===== src/rtl/bcd_pkg.sv =====
// Shared types and helpers for the BCD conversion arbiter.
// Build option: define BCD_BLANK_EN to blank leading zero digits of dout.
package bcd_pkg;

    typedef enum logic [1:0] {
        IDLE,
        CONV,
        DONE
    } state_t;

    // 7-segment blank code substituted for suppressed leading zeros
    localparam logic [3:0] BCD_BLANK = 4'hF;

    // Width of a counter that must hold 0 .. w-1
    function automatic int unsigned cnt_width(input int unsigned w);
        int unsigned n;
        n = 1;
        for (int unsigned k = 1; k < 32; k++) begin
            if ((32'd1 << n) < w) n = k + 1;
        end
        return n;
    endfunction

    // True when every w-bit value fits in nd decimal digits
    function automatic bit bcd_fits(input int unsigned w, input int unsigned nd);
        longint unsigned p10;
        p10 = 1;
        for (int unsigned k = 0; k < nd; k++) p10 = p10 * 10;
        return (((64'd1 << w) - 64'd1) < p10);
    endfunction

endpackage


===== src/rtl/bcd_dabble.sv =====
// Iterative shift-add-3 binary-to-BCD core, one bit per clock.
// done/bcd are valid in the cycle whose closing edge performs the final shift.
module bcd_dabble
    import bcd_pkg::*;
#(
    parameter int unsigned W  = 8,
    parameter int unsigned ND = 3
) (
    input  logic            clk,
    input  logic            rst_n,
    input  logic            start,
    input  logic [W-1:0]    bin,
    output logic            done,
    output logic [ND*4-1:0] bcd
);

    localparam int unsigned CW = cnt_width(W);

    logic [W-1:0]    r_bin;
    logic [ND*4-1:0] r_bcd;
    logic [CW-1:0]   r_cnt;
    logic            r_run;

    logic [ND*4-1:0] w_adj;
    logic [ND*4-1:0] w_bcd_nxt;
    logic [W-1:0]    w_bin_nxt;

    // Add 3 to every digit >= 5, then shift {bcd, bin} left by one
    always_comb begin
        w_adj = r_bcd;
        for (int unsigned d = 0; d < ND; d++) begin
            if (r_bcd[d*4 +: 4] >= 4'd5) w_adj[d*4 +: 4] = r_bcd[d*4 +: 4] + 4'd3;
        end
        {w_bcd_nxt, w_bin_nxt} = {w_adj, r_bin} << 1;
    end

    assign done = r_run && (r_cnt == CW'(W - 1));
    assign bcd  = w_bcd_nxt;

    // Shift register and bit counter; start reloads and clears the accumulator
    always_ff @(posedge clk or negedge rst_n) begin
        if (!rst_n) begin
            r_bin <= '0;
            r_bcd <= '0;
            r_cnt <= '0;
            r_run <= 1'b0;
        end else if (start) begin
            r_bin <= bin;
            r_bcd <= '0;
            r_cnt <= '0;
            r_run <= 1'b1;
        end else if (r_run) begin
            r_bin <= w_bin_nxt;
            r_bcd <= w_bcd_nxt;
            r_cnt <= r_cnt + 1'b1;
            if (done) r_run <= 1'b0;
        end
    end

endmodule


===== src/rtl/bcd_conv_arbiter.sv =====
// Round-robin arbiter sharing one bcd_dabble among NREQ requesters.
// Build option: define BCD_BLANK_EN to replace leading zero digits with 4'hF.
module bcd_conv_arbiter
    import bcd_pkg::*;
#(
    parameter int unsigned NREQ = 3,
    parameter int unsigned W    = 8,
    parameter int unsigned ND   = 3
) (
    input  logic                    clk,
    input  logic                    rst_n,
    input  logic [NREQ-1:0]         req,
    input  logic [NREQ*W-1:0]       bin_flat,
    output logic [NREQ-1:0]         ack,
    output logic [ND*4-1:0]         dout,
    output logic [$clog2(NREQ)-1:0] dout_id,
    output logic                    dout_valid,
    output logic                    busy
);

    localparam int unsigned IW = $clog2(NREQ);

    if (!bcd_fits(W, ND)) begin : g_bad_cfg
        $error("bcd_conv_arbiter: 2**W-1 does not fit in ND BCD digits");
    end

    state_t          r_state;
    state_t          w_state_nxt;
    logic [IW-1:0]   r_last;
    logic [IW-1:0]   w_gnt;
    logic            w_found;
    logic            w_start;
    logic            w_done;
    logic [ND*4-1:0] w_bcd;
    logic [ND*4-1:0] w_dout_nxt;
    logic [NREQ-1:0] r_ack;
    logic            r_valid;
    logic [ND*4-1:0] r_dout;
    logic [IW-1:0]   r_id;

`ifdef BCD_BLANK_EN
    // Blank zero digits from the most significant down; digit 0 always shown
    function automatic logic [ND*4-1:0] blank_lead(input logic [ND*4-1:0] v);
        logic lead;
        lead       = 1'b1;
        blank_lead = v;
        for (int unsigned d = ND - 1; d >= 1; d--) begin
            if (lead && (v[d*4 +: 4] == 4'd0)) blank_lead[d*4 +: 4] = BCD_BLANK;
            else lead = 1'b0;
        end
    endfunction
    assign w_dout_nxt = blank_lead(w_bcd);
`else
    assign w_dout_nxt = w_bcd;
`endif

    // Round-robin pick: first requester searching upward from last+1, wrapping
    always_comb begin
        w_gnt   = r_last;
        w_found = 1'b0;
        for (int unsigned k = 1; k <= NREQ; k++) begin
            if (!w_found && req[(32'(r_last) + k) % NREQ]) begin
                w_gnt   = IW'((32'(r_last) + k) % NREQ);
                w_found = 1'b1;
            end
        end
    end

    // State register
    always_ff @(posedge clk or negedge rst_n) begin
        if (!rst_n) r_state <= IDLE;
        else        r_state <= w_state_nxt;
    end

    // Next-state logic
    always_comb begin
        w_state_nxt = r_state;
        case (r_state)
            IDLE:    if (w_found) w_state_nxt = CONV;
            CONV:    if (w_done)  w_state_nxt = DONE;
            DONE:    w_state_nxt = IDLE;
            default: w_state_nxt = IDLE;
        endcase
    end

    // State-decoded controls
    always_comb begin
        busy    = (r_state != IDLE);
        w_start = (r_state == IDLE) && w_found;
    end

    // Round-robin pointer; also identifies the grant while converting
    always_ff @(posedge clk or negedge rst_n) begin
        if (!rst_n)       r_last <= IW'(NREQ - 1);
        else if (w_start) r_last <= w_gnt;
    end

    bcd_dabble #(
        .W  (W),
        .ND (ND)
    ) u_dabble (
        .clk   (clk),
        .rst_n (rst_n),
        .start (w_start),
        .bin   (bin_flat[32'(w_gnt)*W +: W]),
        .done  (w_done),
        .bcd   (w_bcd)
    );

    // Result registers load on the final shift edge, so they are valid during DONE
    always_ff @(posedge clk or negedge rst_n) begin
        if (!rst_n) begin
            r_ack   <= '0;
            r_valid <= 1'b0;
            r_dout  <= '0;
            r_id    <= '0;
        end else begin
            r_ack   <= '0;
            r_valid <= 1'b0;
            if ((r_state == CONV) && w_done) begin
                r_ack   <= NREQ'(1) << r_last;
                r_valid <= 1'b1;
                r_dout  <= w_dout_nxt;
                r_id    <= r_last;
            end
        end
    end

    assign ack        = r_ack;
    assign dout_valid = r_valid;
    assign dout       = r_dout;
    assign dout_id    = r_id;

endmodule


===== config.mk =====
export PLATFORM = ihp-sg13g2
export DESIGN_NAME = bcd_conv_arbiter
export DESIGN_NICKNAME = d
export VERILOG_FILES = /design/src/rtl/bcd_pkg.sv /design/src/rtl/bcd_dabble.sv /design/src/rtl/bcd_conv_arbiter.sv
export SDC_FILE = /design/constraint.sdc
export NUM_CORES = 1
export LEC_CHECK = 0
export CORE_ASPECT_RATIO = 0.7
export CORE_UTILIZATION = 55
export DETAILED_ROUTE_END_ITERATION = 16
export DONT_BUFFER_PORTS = 1
export GPL_TIMING_DRIVEN = 0
export PLACE_DENSITY = 0.76
export SKIP_LAST_GASP = 1
export SLEW_MARGIN = 20
export SYNTH_ARGS = -nofsm -noshare
export SYNTH_HDL_FRONTEND = slang
export SYNTH_SLANG_ARGS = --single-unit

===== constraint.sdc =====
create_clock -name clk -period 1 [get_ports clk]
set_input_delay 0.25 -clock clk [delete_from_list [all_inputs] [get_ports clk]]
set_output_delay 0.25 -clock clk [all_outputs]
set_load 0.03 [all_outputs]

-- After elaboration in Yosys (flattened, before gate mapping)
Cells that the tools add are included.
- flip-flop bits (word level): 46
- input port bits: 29
- output and inout port bits: 19
- logic and storage cells: 72
- $add $sub $neg: 7
- divide/modulo/power cells: 3
- $lt $le $gt $ge: 6
- eq/ne operators: 4
- shift operators: 2
- multiplexer cells: 29
- reduce and logical (&&, ||, !) cells: 11
- operators by type and width (cell ; number):
    $lt A32 B3 Y1 const B ; 3
    $mod A32 B2 Y32 const B ; 3
    $mux W12 ; 2
    $shiftx A24 B6 Y8 ; 1
    $mux W8 ; 2
    $ge A4 B3 Y1 const B ; 3
    $mux W3 ; 4
    $mux W1 ; 10
    $mux W2 ; 5
    $add A4 B2 Y4 const B ; 2
    $mux W4 ; 2
    $add A2 B2 Y3 const B ; 2
    $bmux W1 S2 ; 3
    $logic_and A1 B1 Y1 ; 5
    $ne A2 B2 Y1 const B ; 2
    $pmux W2 S2 ; 1
    $reduce_bool A2 Y1 ; 2
    $add A2 B1 Y3 const B ; 1
    $add A3 B1 Y3 const B ; 1
    $add A3 B2 Y3 const B ; 1
    $eq A3 B3 Y1 const B ; 1
    $shl A1 B2 Y3 const A ; 1
    $eq A2 B1 Y1 const B ; 1
    $logic_not A1 Y1 ; 2
    2 further kinds ; 2

-- Depth between registers and ports, before layout
Gate-level depths: netlist of run 1.
- word-level depth: 13
- mapped depth: 8
- mapped depth without buffers: 6

-- Hierarchy
From an unflattened synthesis of run 1, not the netlist that was laid out.
- cells, all modules: 253
- area total of the unflattened synthesis: 4354.3 um2
- modules (own cells, without submodules) (module ; times used ; cells each ; area each (um2) ; sequential area each (um2)):
    bcd_dabble ; 1 ; 151 ; 2383.9 ; 1175.7
    bcd_conv_arbiter ; 1 ; 102 ; 1970.4 ; 1077.8

-- Worst setup path before layout of run 1
OpenSTA, ideal clock, no wires.
- path kind: input port to flip-flop
- from: input port req[1]
- to: register u_dabble.r_bin[0]
- library setup time: 0.119 ns
- arrival time: 0.895 ns
- required time: 0.881 ns
- path slack: -0.014 ns
- cell stages on the path: 8
- buffers on the path: 3
- path through: buf_8 nor2b_2 buf_8 nor2_2 and3_1 buf_4 a21o_1 a21o_1
- word-level cells in the longest chain between the ends: 11
- elaborated cells on any way between the ends: 20
- classes of those cells: 1 x shift; 13 x mux; 6 x reduce/logical
- ends and longest elaborated chain (what ; RTL line ; RTL):
    from (decl) ; bcd_conv_arbiter.sv:12 ; input logic [NREQ-1:0] req,
    $bmux W1 S2 ; bcd_conv_arbiter.sv:62 ; if (!w_found && req[(32'(r_last) + k) % NREQ]) begin
    $mux W1 (not written as such) ; bcd_conv_arbiter.sv:62 ;
    $mux W1 ; bcd_conv_arbiter.sv:62 ;
    $logic_not A1 Y1 ; bcd_conv_arbiter.sv:62 ;
    $logic_and A1 B1 Y1 ; bcd_conv_arbiter.sv:62 ;
    $mux W1 ; bcd_conv_arbiter.sv:62 ;
    $logic_not A1 Y1 ; bcd_conv_arbiter.sv:62 ;
    $logic_and A1 B1 Y1 ; bcd_conv_arbiter.sv:62 ;
    $mux W2 or $mux W1 (tied branches) ; bcd_conv_arbiter.sv:62 ;
    $shiftx A24 B6 Y8 or $logic_and A1 B1 Y1 (tied branches) ; bcd_conv_arbiter.sv:105, bcd_conv_arbiter.sv:89 ;
    $mux W8 or $reduce_bool A2 Y1 (tied branches) ; - ;
    to (signal assigned) ; bcd_dabble.sv:48 ; r_bin <= bin;
    to (signal assigned) ; bcd_dabble.sv:53 ; r_bin <= w_bin_nxt;
    to (decl) ; bcd_dabble.sv:19 ; logic [W-1:0] r_bin;
Several ways; a longest one is shown, not always the timed one. The select of a mux whose other input is x is not followed.
A chain may end at the register's enable or synchronous reset.

-- Worst setup path after layout of run 1
- from: register u_dabble.r_cnt[0]
- to: register r_dout[3], in the netlist dout[3]
- word-level cells in the longest chain between the ends: 3
- ends and longest elaborated chain (what ; RTL line ; RTL):
    from (decl) ; bcd_dabble.sv:21 ; logic [CW-1:0] r_cnt;
    from (signal assigned) ; bcd_dabble.sv:55 ; r_cnt <= r_cnt + 1'b1;
    $eq A3 B3 Y1 ; bcd_dabble.sv:37 ; assign done = r_run && (r_cnt == CW'(W - 1));
    $logic_and A1 B1 Y1 ; bcd_dabble.sv:37 ;
    $logic_and A1 B1 Y1 ; bcd_conv_arbiter.sv:120 ; if ((r_state == CONV) && w_done) begin
    to (signal assigned) ; bcd_conv_arbiter.sv:123 ; r_dout <= w_dout_nxt;
    to (decl) ; bcd_conv_arbiter.sv:38 ; logic [ND*4-1:0] r_dout;
Every way passes these cells.

==> results of run 1 <==
final cells by class:
cell class | count | area, um^2 | area share, %
Buffer | 15 | 264.9 | 4.722
Timing Repair Buffer | 44 | 604.2 | 10.77
Clock buffer | 9 | 130.6 | 2.329
Multi-Input combinational cell | 219 | 2248 | 40.07
Clock inverter | 2 | 10.89 | 0.1940
Inverter | 11 | 88.91 | 1.585
Sequential cell | 46 | 2263 | 40.33
routing by layer:
| metal | share of wire (%) | vias to the layer above | GRT usage [%] |
|---|---|---|---|
| Metal5 | 0 | - | 0 |
| Metal3 | 48 | 66 | 12.65 |
| Metal2 | 49 | 1006 | 17.37 |
| Metal4 | 3.5 | 0 | 0 |
| Metal1 | - | 1164 | - |
logic make-up (layout without fill, tap and decap cells):
| group | after synthesis | in the layout | synth area share, % |
|---|---|---|---|
| xor gates and xnor gates | 7 | 7 | 2.113 |
| buffers and inverters | 29 | 81 | 7.057 |
| AOI/OAI and AO/OA | 90 | 90 | 18.93 |
| DFF | 46 | 46 | 46.87 |
| and+or+nand+nor | 108 | 108 | 19.74 |
| muxes | 14 | 14 | 5.284 |
metrics by stage:
step	hold WS [ns]	setup TNS (ns)	setup WS (ns)	util [%]	power, W
after floorplan	0.2980	-0.006204	-0.006204	-	0.005962
after global placement	0.3225	-0.7346	-0.09491	57.48	0.006408
after detailed placement	0.3243	-9.508	-0.5480	58.86	0.006568
after CTS	0.1289	-0.9194	-0.07915	63.62	0.007577
after global routing	0.1066	-2.099	-0.1417	66.64	0.008297
final	0.1182	-0.8010	-0.08730	66.64	0.007845
state kept, by name, indices dropped and copies added (netlist names):
signal          flops
ack                 3
r_state             2
r_last              2
u_dabble.r_bin      8
u_dabble.r_bcd     12
dout_valid          1
u_dabble.r_cnt      3
dout_id             2
dout               12
u_dabble.r_run      1
power groups by stage:
| stage | registers, W | clock network (W) | logic [W] |
|---|---|---|---|
| after global routing | 0.00429 | 0.000818 | 0.00319 |
| after CTS | 0.00422 | 0.000742 | 0.00261 |
| final | 0.00422 | 0.000727 | 0.00290 |
| after floorplan | 0.00411 | 0 | 0.00185 |
| after detailed placement | 0.00425 | 0 | 0.00231 |
| after global placement | 0.00423 | 0 | 0.00218 |
layout by cell type (no fill, tap or decap), types with 5 or more instances in the layout:
cell / n
dfrbpq_2: 5
buf_2: 12
nor2_2: 5
buf_16: 5
mux2_1: 14
buf_1: 23
and4_1: 7
o21ai_1: 35
buf_4: 18
a21oi_1: 18
and2_1: 6
nor2_1: 27
nor2b_1: 9
nand2b_1: 5
a21oi_2: 7
buf_8: 10
inv_1: 12
nand2_1: 26
or2_1: 7
a22oi_1: 16
dfrbpq_1: 41
a21o_1: 12
worst paths after layout:
check | startpoint | to | slack (ns)
max in group asynchronous | rst_n | dout[9] | 0.84
min in group clk | bin_flat[22] | u_dabble.r_bin[6] | 0.17
min | rst_n | dout_id[1] | 0.12
max reg2reg | u_dabble.r_cnt[0] | dout[3] | -0.09
min reg2reg | r_state[1] | r_state[0] | 0.33
max | u_dabble.r_cnt[0] | dout[3] | -0.09
what timing repair did:
action / 4_1_cts / 5_1_grt
pin swaps: 8 / 17
resized for setup: 44 / 20
hold endpoints to repair: 0 / 0
gates cloned: 0 / 0
setup buffers: 9 / 19
setup endpoints to repair: 38 / 39
==> impl_metrics.py, run 1 <==
metrics = {
    "status": {
        "status": "complete, but fails checks",
        "violations": "negative setup slack",
    },
    "critical_path": {
        "worst-path-stages": 10,
        "end_kind": "flop",
        "path_delay_family": "simple AND/OR/NAND/NOR gates",
        "cp.required_ns": 1.11,
        "crit_path_cell_trace": "and2_2, nand4_1, or2_1, buf_8, inv_16, buf_16, buf_16, buf_16, nor2_2, a21oi_2",
        "slowest_delay_ns": 0.19,
        "criticalPathCategory": "flop to flop",
        "arrival_ns": 1.20,
        "reg2reg_depth": 10,
        "cp_slowest_cell": "dfrbpq_2",
        "crit_fanout": 8,
        "worst-path-buf-inv": 5,
        "worst_path_most_repeated_cell": "buf_16",
        "critPathLaunchType": "flop",
    },
    "detailed_routing": {
        "dr.pass1.iters": 4,
        "postRouteAntennaNets": 0,
        "drcViolationCount": 0,
        "metal4_length_um": 314,
        "drt_iter0_markers": 111,
        "vias": 2236,
        "wl_um": 8847,
        "drt-metal2-wl_um": 4321,
        "via_per_inst": 6.462,
        "wl_metal3_um": 4211,
        "wl_per_cell_um": 25.57,
    },
    "timing": {
        "final_period_minus_worst_setup_slack_ns": 1.087,
        "fmax_mhz": 919.7,
        "max_slew.worst_pin.slew_ns": 0.2950,
        "maxSlewViolCount": 0,
        "rsz0062_at_grt": "yes",
        "fin_ws_ns": -0.08730,
        "drv_fanout": 0,
        "skew_ns": 0.004325,
        "hold_viol_final": 0,
        "setup_viol": 20,
        "relSlewSlack_pct": 88.24,
        "finalCritPeriodShare_pct": 108.7,
    },
    "placed_design": {
        "port_buffers": 0,
        "dpl.hpwl_um": 6442,
        "placed_area_um2": 4955,
        "placed_cells": 310,
        "gp_congestion": 0.5050,
    },
    "global_route": {
        "grtUsageTotal_pct": 7.352,
        "grt_pass1_wl_um": 13710,
        "grt.overflow.total": 0,
        "grt_pass1_vias": 2232,
        "antenna_found_initial": 0,
        "grt_max_degree": 47,
    },
    "yosys": {
        "synth.largest_area_cell": "dfrbpq_1",
        "synthTopCellsByCount": "dfrbpq_1 (46), o21ai_1 (35), nor2_1 (28)",
        "yosysSeqAreaShare_pct": 46.87,
        "yosysWarnings": 1,
        "syn-cell-area_um2": 4808,
        "synthDistinctLibCells": 31,
        "yosysMostFrequentCell": "dfrbpq_1",
        "netlist_instances": 294,
        "synth_top_area_share_pct": 46.87,
        "synth.area.top_cells": "dfrbpq_1 (47%), o21ai_1 (6.6%), mux2_1 (5.3%)",
        "synth.ff_latch_count": 46,
        "syn-num-nets": 323,
        "syn_avg_cell_area_um2": 16.35,
        "ys.flop_type": "dfrbpq_1",
    },
    "power_and_ir_drop": {
        "switching_share_pct": 30.79,
        "internal_power_w": 0.005429,
        "power_switching_w": 0.002415,
        "max-vdd-ir-drop_mv": 14.96,
        "combPwrFrac_pct": 37.0,
        "power_density_nw_per_um2": 1398,
        "p_leak_nw": 217.7,
        "seqPwrFrac_pct": 53.7,
        "p_clk_share_pct": 9.3,
    },
    "floorplanning": {
        "rows": 20,
        "dieArea_um2": 16620,
        "fp.dieH_um": 113.2,
        "initial_core_util_pct": 57.11,
        "taps": 0,
        "core_um2": 8419,
        "die_w_um": 146.8,
        "pin_count": 48,
    },
    "finish": {
        "finalNetCount": 375,
        "num_antenna_cells": 0,
        "fillers": 403,
        "post-route-cell-area_um2": 5610,
        "area_growth_syn_to_layout_pct": 16.68,
        "stdcell_count": 346,
        "drive_gt1_share_pct": 19.36,
    },
    "clocking": {
        "cts_tree": "built",
        "ctsHtreeMaxLevel": 3,
        "cts.clk_slew.worst_paths_ns": 0.05,
        "clk_latency_ns": 0.23,
        "numCtsBuffers": 9,
        "cts.sinks": 46,
        "cts_root_buf": "buf_4",
        "cts_hold_buf": 0,
        "clockBufferDepth": 2,
    },
    "job": {
        "drv_cap": 0,
    },
    "worst_hold_path": {
        "hold_path_class": "primary input to async pin",
    },
}
Power figures use the tool's default switching activity.
==> run 2, diff against run 1 <==
--- a/config.mk
+++ b/config.mk
@@ -6,11 +6,14 @@
 export NUM_CORES = 1
 export LEC_CHECK = 0
 export CORE_ASPECT_RATIO = 0.7
+export CORE_MARGIN = 20
 export CORE_UTILIZATION = 55
+export CTS_BUF_LIST = sg13g2_buf_16
 export DETAILED_ROUTE_END_ITERATION = 16
 export DONT_BUFFER_PORTS = 1
 export GPL_TIMING_DRIVEN = 0
 export PLACE_DENSITY = 0.76
+export RECOVER_POWER = 25
 export SKIP_LAST_GASP = 1
 export SLEW_MARGIN = 20
 export SYNTH_ARGS = -nofsm -noshare
==> run 2 against run 1 <==
Compared with the run above:
- the run still ends with negative setup slack unresolved
- non-clock buffer count shrank 7
- combinational power rose by 2%
- sequential power is essentially flat
- die area up 8.0%
- register-to-register slack got worse by 0.02 ns
- count of clock-buffer cells in the layout is the same
- routed wire length increased by 6.9%
- total power grew 15%
- clock skew fell by 0.0023 ns
- critical endpoint unchanged
- largest cell class unchanged
- largest power group unchanged
- highest routed layer unchanged
==> impl_metrics.py, run 2 (synthesis results as in run 1) <==
metrics = {
    "critical_path": {
        "path_delay_family": "simple AND/OR/NAND/NOR gates",
        "crit_fanout": 8,
        "cp_slowest_cell": "dfrbpq_1",
        "slowest_delay_ns": 0.18,
        "critPathLaunchType": "flop",
        "worst_path_most_repeated_cell": "buf_16",
        "arrival_ns": 1.15,
        "r2r_setup_slack_ns": -0.11,
        "criticalPathCategory": "flop to flop",
        "rr_startpoint": "u_dabble.r_run",
        "reg2reg_depth": 10,
        "worst-path-buf-inv": 5,
        "startpoint": "u_dabble.r_run",
        "cp.required_ns": 1.04,
        "crit_path_cell_trace": "and2_2, nand4_1, or2_1, buf_8, inv_16, buf_16, buf_16, buf_16, nor2_2, a21oi_2",
        "worstReg2RegEnd": "dout[3]",
        "end_kind": "flop",
    },
    "global_route": {
        "grt_max_degree": 47,
        "grt_pass1_vias": 2357,
        "grt.overflow.total": 0,
        "grt_pass1_wl_um": 15220,
        "grtUsageTotal_pct": 7.353,
        "antenna_found_initial": 0,
    },
    "clocking": {
        "clk_latency_ns": 0.16,
        "ctsHtreeMaxLevel": 3,
        "cts.sinks": 46,
        "clockBufferDepth": 2,
        "cts.clk_slew.worst_paths_ns": 0.02,
        "cts_tree": "built",
        "numCtsBuffers": 9,
        "cts_root_buf": "buf_16",
    },
    "placed_design": {
        "port_buffers": 0,
        "placed_cells": 310,
        "dp_slack_ns": -0.5390,
        "gp_congestion": 0.5274,
        "dpl.hpwl_um": 6558,
    },
    "timing": {
        "final_period_minus_worst_setup_slack_ns": 1.108,
        "setup_viol": 22,
        "relSlewSlack_pct": 92.32,
        "drv_fanout": 0,
        "finalCritPeriodShare_pct": 110.8,
        "max_slew.worst_pin.slew_ns": 0.1926,
        "fin_ws_ns": -0.1078,
        "fmax_mhz": 902.7,
        "hold_viol_final": 0,
        "skew_ns": 0.002061,
        "maxSlewViolCount": 0,
        "rsz0062_at_grt": "yes",
    },
    "detailed_routing": {
        "wl_um": 9457,
        "wl_metal3_um": 4380,
        "metal4_length_um": 334,
        "drcViolationCount": 0,
        "wl_per_cell_um": 27.90,
        "drt_iter0_markers": 115,
        "postRouteAntennaNets": 0,
        "vias": 2206,
        "via_per_inst": 6.507,
        "dr.pass1.iters": 4,
        "drt-metal2-wl_um": 4742,
    },
    "status": {
        "violations": "negative setup slack",
        "status": "complete, but fails checks",
    },
    "floorplanning": {
        "initial_core_util_pct": 60.12,
        "fp.dieH_um": 118.2,
        "die_w_um": 151.8,
        "pin_count": 48,
        "taps": 0,
        "core_um2": 7998,
        "dieArea_um2": 17940,
        "rows": 19,
    },
    "finish": {
        "num_antenna_cells": 0,
        "area_growth_syn_to_layout_pct": 21.58,
        "stdcell_count": 339,
        "drive_gt1_share_pct": 17.99,
        "fillers": 317,
        "mostFrequentLayoutCell": "dfrbpq_1",
        "regArea_um2": 2261,
        "multi_input_area_um2": 2235,
        "final_core_utilization_pct": 73.09,
        "finalNetCount": 368,
        "layout_common_cells": "dfrbpq_1 (42), o21ai_1 (35), nor2_1 (27)",
    },
    "power_and_ir_drop": {
        "power_density_nw_per_um2": 1549,
        "max-vdd-ir-drop_mv": 17.25,
        "p_leak_nw": 192.9,
    },
    "worst_hold_path": {
        "hold_path_class": "primary input to async pin",
    },
    "job": {
        "drv_cap": 0,
    },
}
==> run 2: where the power goes <==
part           switching, W  total [W]  internal (W)
combinational       0.00141    0.00297       0.00156
clock              0.000535    0.00185       0.00131
sequential         0.000677    0.00425       0.00357
==> run 2: timing repair <==
| action | 4_1_cts | 5_1_grt |
|---|---|---|
| endpoints found under the setup margin | 38 | 37 |
| pin swaps | 12 | 10 |
| gates resized for setup | 51 | 14 |
| setup buffers | 16 | 4 |
| hold buffers | 0 | 0 |
==> run 2: cell type report <==
cell class	count	area share (%)
Sequential cell	46	38.67
Clock inverter	2	0.1862
Inverter	11	1.521
Multi-Input combinational cell	219	38.24
Clock buffer	9	6.983
Buffer	16	5.183
Timing Repair Buffer	36	9.218
==> run 2: per-layer routing <==
layer	part of all wire, %	GRT usage, %	vias up
Metal1	-	-	1151
Metal2	50	17.64	998
Metal3	46	12.44	57
Metal4	3.5	0	0
Metal5	0	0	-
==> run 2: how the worst max path moves through the flow <==
stage               depth (start not counted)           endpoint  slack, ns
CTS                                        10            dout[3]      -0.07
floorplan                                   8  u_dabble.r_bin[0]     -0.006
global placement                            6  u_dabble.r_bin[6]      -0.09
global route                               10            dout[4]      -0.18
finish                                     10            dout[3]      -0.11
detailed placement                          9           dout[11]      -0.54
==> run 2: through the flow <==
step / hold slack (ns) / power [W] / TNS [ns] / cell area [um^2]
4_1_cts: 0.1927 / 0.008901 / -0.6959 / 5737
6_report: 0.1923 / 0.009058 / -1.039 / 5846
5_1_grt: 0.1894 / 0.009498 / -2.953 / 5846
2_1_floorplan: 0.2980 / 0.005962 / -0.006204 / 4839
3_5_place_dp: 0.3189 / 0.006576 / -10.29 / 4955
3_3_place_gp: 0.3233 / 0.006418 / -0.7296 / 4839
==> run 3, diff against run 2 <==
==> constraint.sdc (replaced) <==
create_clock -name clk -period 1 [get_ports clk]
set_input_delay 0.25 -clock clk [delete_from_list [all_inputs] [get_ports clk]]
set_output_delay 0.25 -clock clk [all_outputs]
set_load 0.05 [all_outputs]
==> run 3 against run 2 <==
Compared with the run above:
- the flow still finishes with violations (negative setup slack)
- highest routed layer unchanged
- sequential share of layout area decreased by 0.43 points
- via count up 0.82%
- largest cell class unchanged
- critical path type unchanged
- die area is the same
- count of clock-buffer cells in the layout stayed put
- clock power is essentially flat
==> impl_metrics.py, run 3 (synthesis results as in run 1) <==
metrics = {
    "detailed_routing": {
        "metal4_length_um": 187,
        "drt-metal2-wl_um": 4960,
        "wl_metal3_um": 4488,
        "via_per_inst": 6.465,
        "vias": 2224,
        "wl_per_cell_um": 28.01,
        "drt_iter0_markers": 153,
        "dr.pass1.iters": 4,
        "postRouteAntennaNets": 0,
        "wl_um": 9636,
        "drcViolationCount": 0,
    },
    "timing": {
        "final_period_minus_worst_setup_slack_ns": 1.083,
        "skew_ns": 0.002017,
        "drv_fanout": 0,
        "maxSlewViolCount": 0,
        "setup_viol": 18,
        "hold_viol_final": 0,
        "relSlewSlack_pct": 89.96,
        "rsz0062_at_grt": "yes",
        "fin_ws_ns": -0.08267,
        "finalCritPeriodShare_pct": 108.3,
        "fmax_mhz": 923.6,
        "max_slew.worst_pin.slew_ns": 0.2517,
    },
    "placed_design": {
        "dp_slack_ns": -0.5390,
        "gp_congestion": 0.5274,
        "placed_cells": 310,
        "port_buffers": 0,
        "dpl.hpwl_um": 6558,
    },
    "finish": {
        "stdcell_count": 344,
        "area_growth_syn_to_layout_pct": 22.94,
        "drive_gt1_share_pct": 17.73,
        "num_antenna_cells": 0,
        "layout_common_cells": "dfrbpq_1 (42), o21ai_1 (35), nor2_1 (28)",
        "final_core_utilization_pct": 73.91,
        "finalNetCount": 373,
        "mostFrequentLayoutCell": "dfrbpq_1",
    },
    "critical_path": {
        "critPathLaunchType": "flop",
        "worst_path_most_repeated_cell": "buf_16",
        "path_delay_family": "simple AND/OR/NAND/NOR gates",
        "worst-path-stages": 10,
        "arrival_ns": 1.12,
        "rr_startpoint": "u_dabble.r_run",
        "startpoint": "u_dabble.r_run",
        "cp.required_ns": 1.04,
        "cp_slowest_cell": "dfrbpq_1",
        "crit_fanout": 8,
        "crit_path_cell_trace": "and2_2, nand4_1, or2_1, buf_8, inv_16, buf_16, buf_16, buf_16, nor2_2, a21oi_2",
        "slowest_delay_ns": 0.18,
        "reg2reg_depth": 10,
        "end_kind": "flop",
        "worst-path-buf-inv": 5,
        "criticalPathCategory": "flop to flop",
    },
    "status": {
        "status": "complete, but fails checks",
        "violations": "negative setup slack",
    },
    "floorplanning": {
        "rows": 19,
        "initial_core_util_pct": 60.12,
        "fp.dieH_um": 118.2,
        "dieArea_um2": 17940,
        "taps": 0,
        "core_um2": 7998,
        "pin_count": 48,
        "die_w_um": 151.8,
    },
    "clocking": {
        "cts_hold_buf": 0,
        "clk_latency_ns": 0.16,
        "cts_tree": "built",
        "cts_root_buf": "buf_16",
        "cts.sinks": 46,
        "cts.clk_slew.worst_paths_ns": 0.02,
        "clockBufferDepth": 2,
        "ctsHtreeMaxLevel": 3,
        "numCtsBuffers": 9,
    },
    "power_and_ir_drop": {
        "power_density_nw_per_um2": 1585,
        "p_leak_nw": 191.8,
        "p_total_w": 0.009369,
        "max-vdd-ir-drop_mv": 31.61,
    },
    "job": {
        "drv_cap": 0,
    },
    "global_route": {
        "antenna_found_initial": 0,
        "grt_pass1_wl_um": 15160,
        "grt.overflow.total": 0,
        "grt_pass1_vias": 2359,
        "grt_max_degree": 47,
        "grtUsageTotal_pct": 7.325,
    },
    "worst_hold_path": {
        "hold_path_class": "primary input to async pin",
    },
}
[run 3: cell count changes in the layout (fill, tap and decap cells not counted), moves of 2 or more]
cell   change
buf_8      +5
buf_4      -2
buf_1      +6
buf_2      -3
[run 3: path summary, 6_finish.rpt]
path	slack, ns	endpoint
max in group asynchronous	0.76	dout[8]
min in group clk	0.23	u_dabble.r_bin[2]
min	0.19	dout[10]
max reg2reg	-0.08	dout[3]
min reg2reg	0.34	u_dabble.r_bcd[3]
max	-0.08	dout[3]
[run 3: final cells by class]
type	instances	area (um^2)
Fill cell	302	2087
Timing Repair Buffer	41	586.1
Buffer	16	315.7
Clock buffer	9	408.2
Inverter	11	88.91
Sequential cell	46	2261
Clock inverter	2	10.89
Multi-Input combinational cell	219	2241
[run 3: metal layers]
| metal | global-route usage, % | vias to the layer above | share of wire, % |
|---|---|---|---|
| Metal5 | 0 | - | 0 |
| Metal4 | 0 | 0 | 1.9 |
| Metal3 | 12.48 | 43 | 47 |
| Metal2 | 17.45 | 1021 | 51 |
| Metal1 | - | 1160 | - |
[run 3: power by group]
part           switching, W  internal, W  total [W]
combinational       0.00146      0.00162    0.00308
sequential         0.000869      0.00357    0.00444
clock              0.000538      0.00131    0.00185
[run 3: worst register-to-register path, stage by stage (launching register included)]
cell      delay (ns)
dfrbpq_1        0.18
and2_2          0.11
nand4_1         0.12
or2_1           0.15
buf_8           0.09
inv_16          0.03
buf_16          0.07
buf_16          0.07
buf_16          0.07
nor2_2          0.03
a21oi_2         0.06
[run 3: stage by stage]
stage	TNS (ns)	instance area [um^2]	hold WS (ns)
after CTS	-0.7169	5763	0.1927
after global routing	-2.278	5911	0.1895
final	-0.7576	5911	0.1922
after floorplan	-0.009360	4839	0.2980
after detailed placement	-10.34	4955	0.3189
after global placement	-0.9932	4839	0.3233
[run 3: what timing repair did]
action,CTS,global route
setup endpoints to repair,38,30
pin swaps,13,21
gates resized for setup,51,20
setup buffers,20,6
cloned,0,0
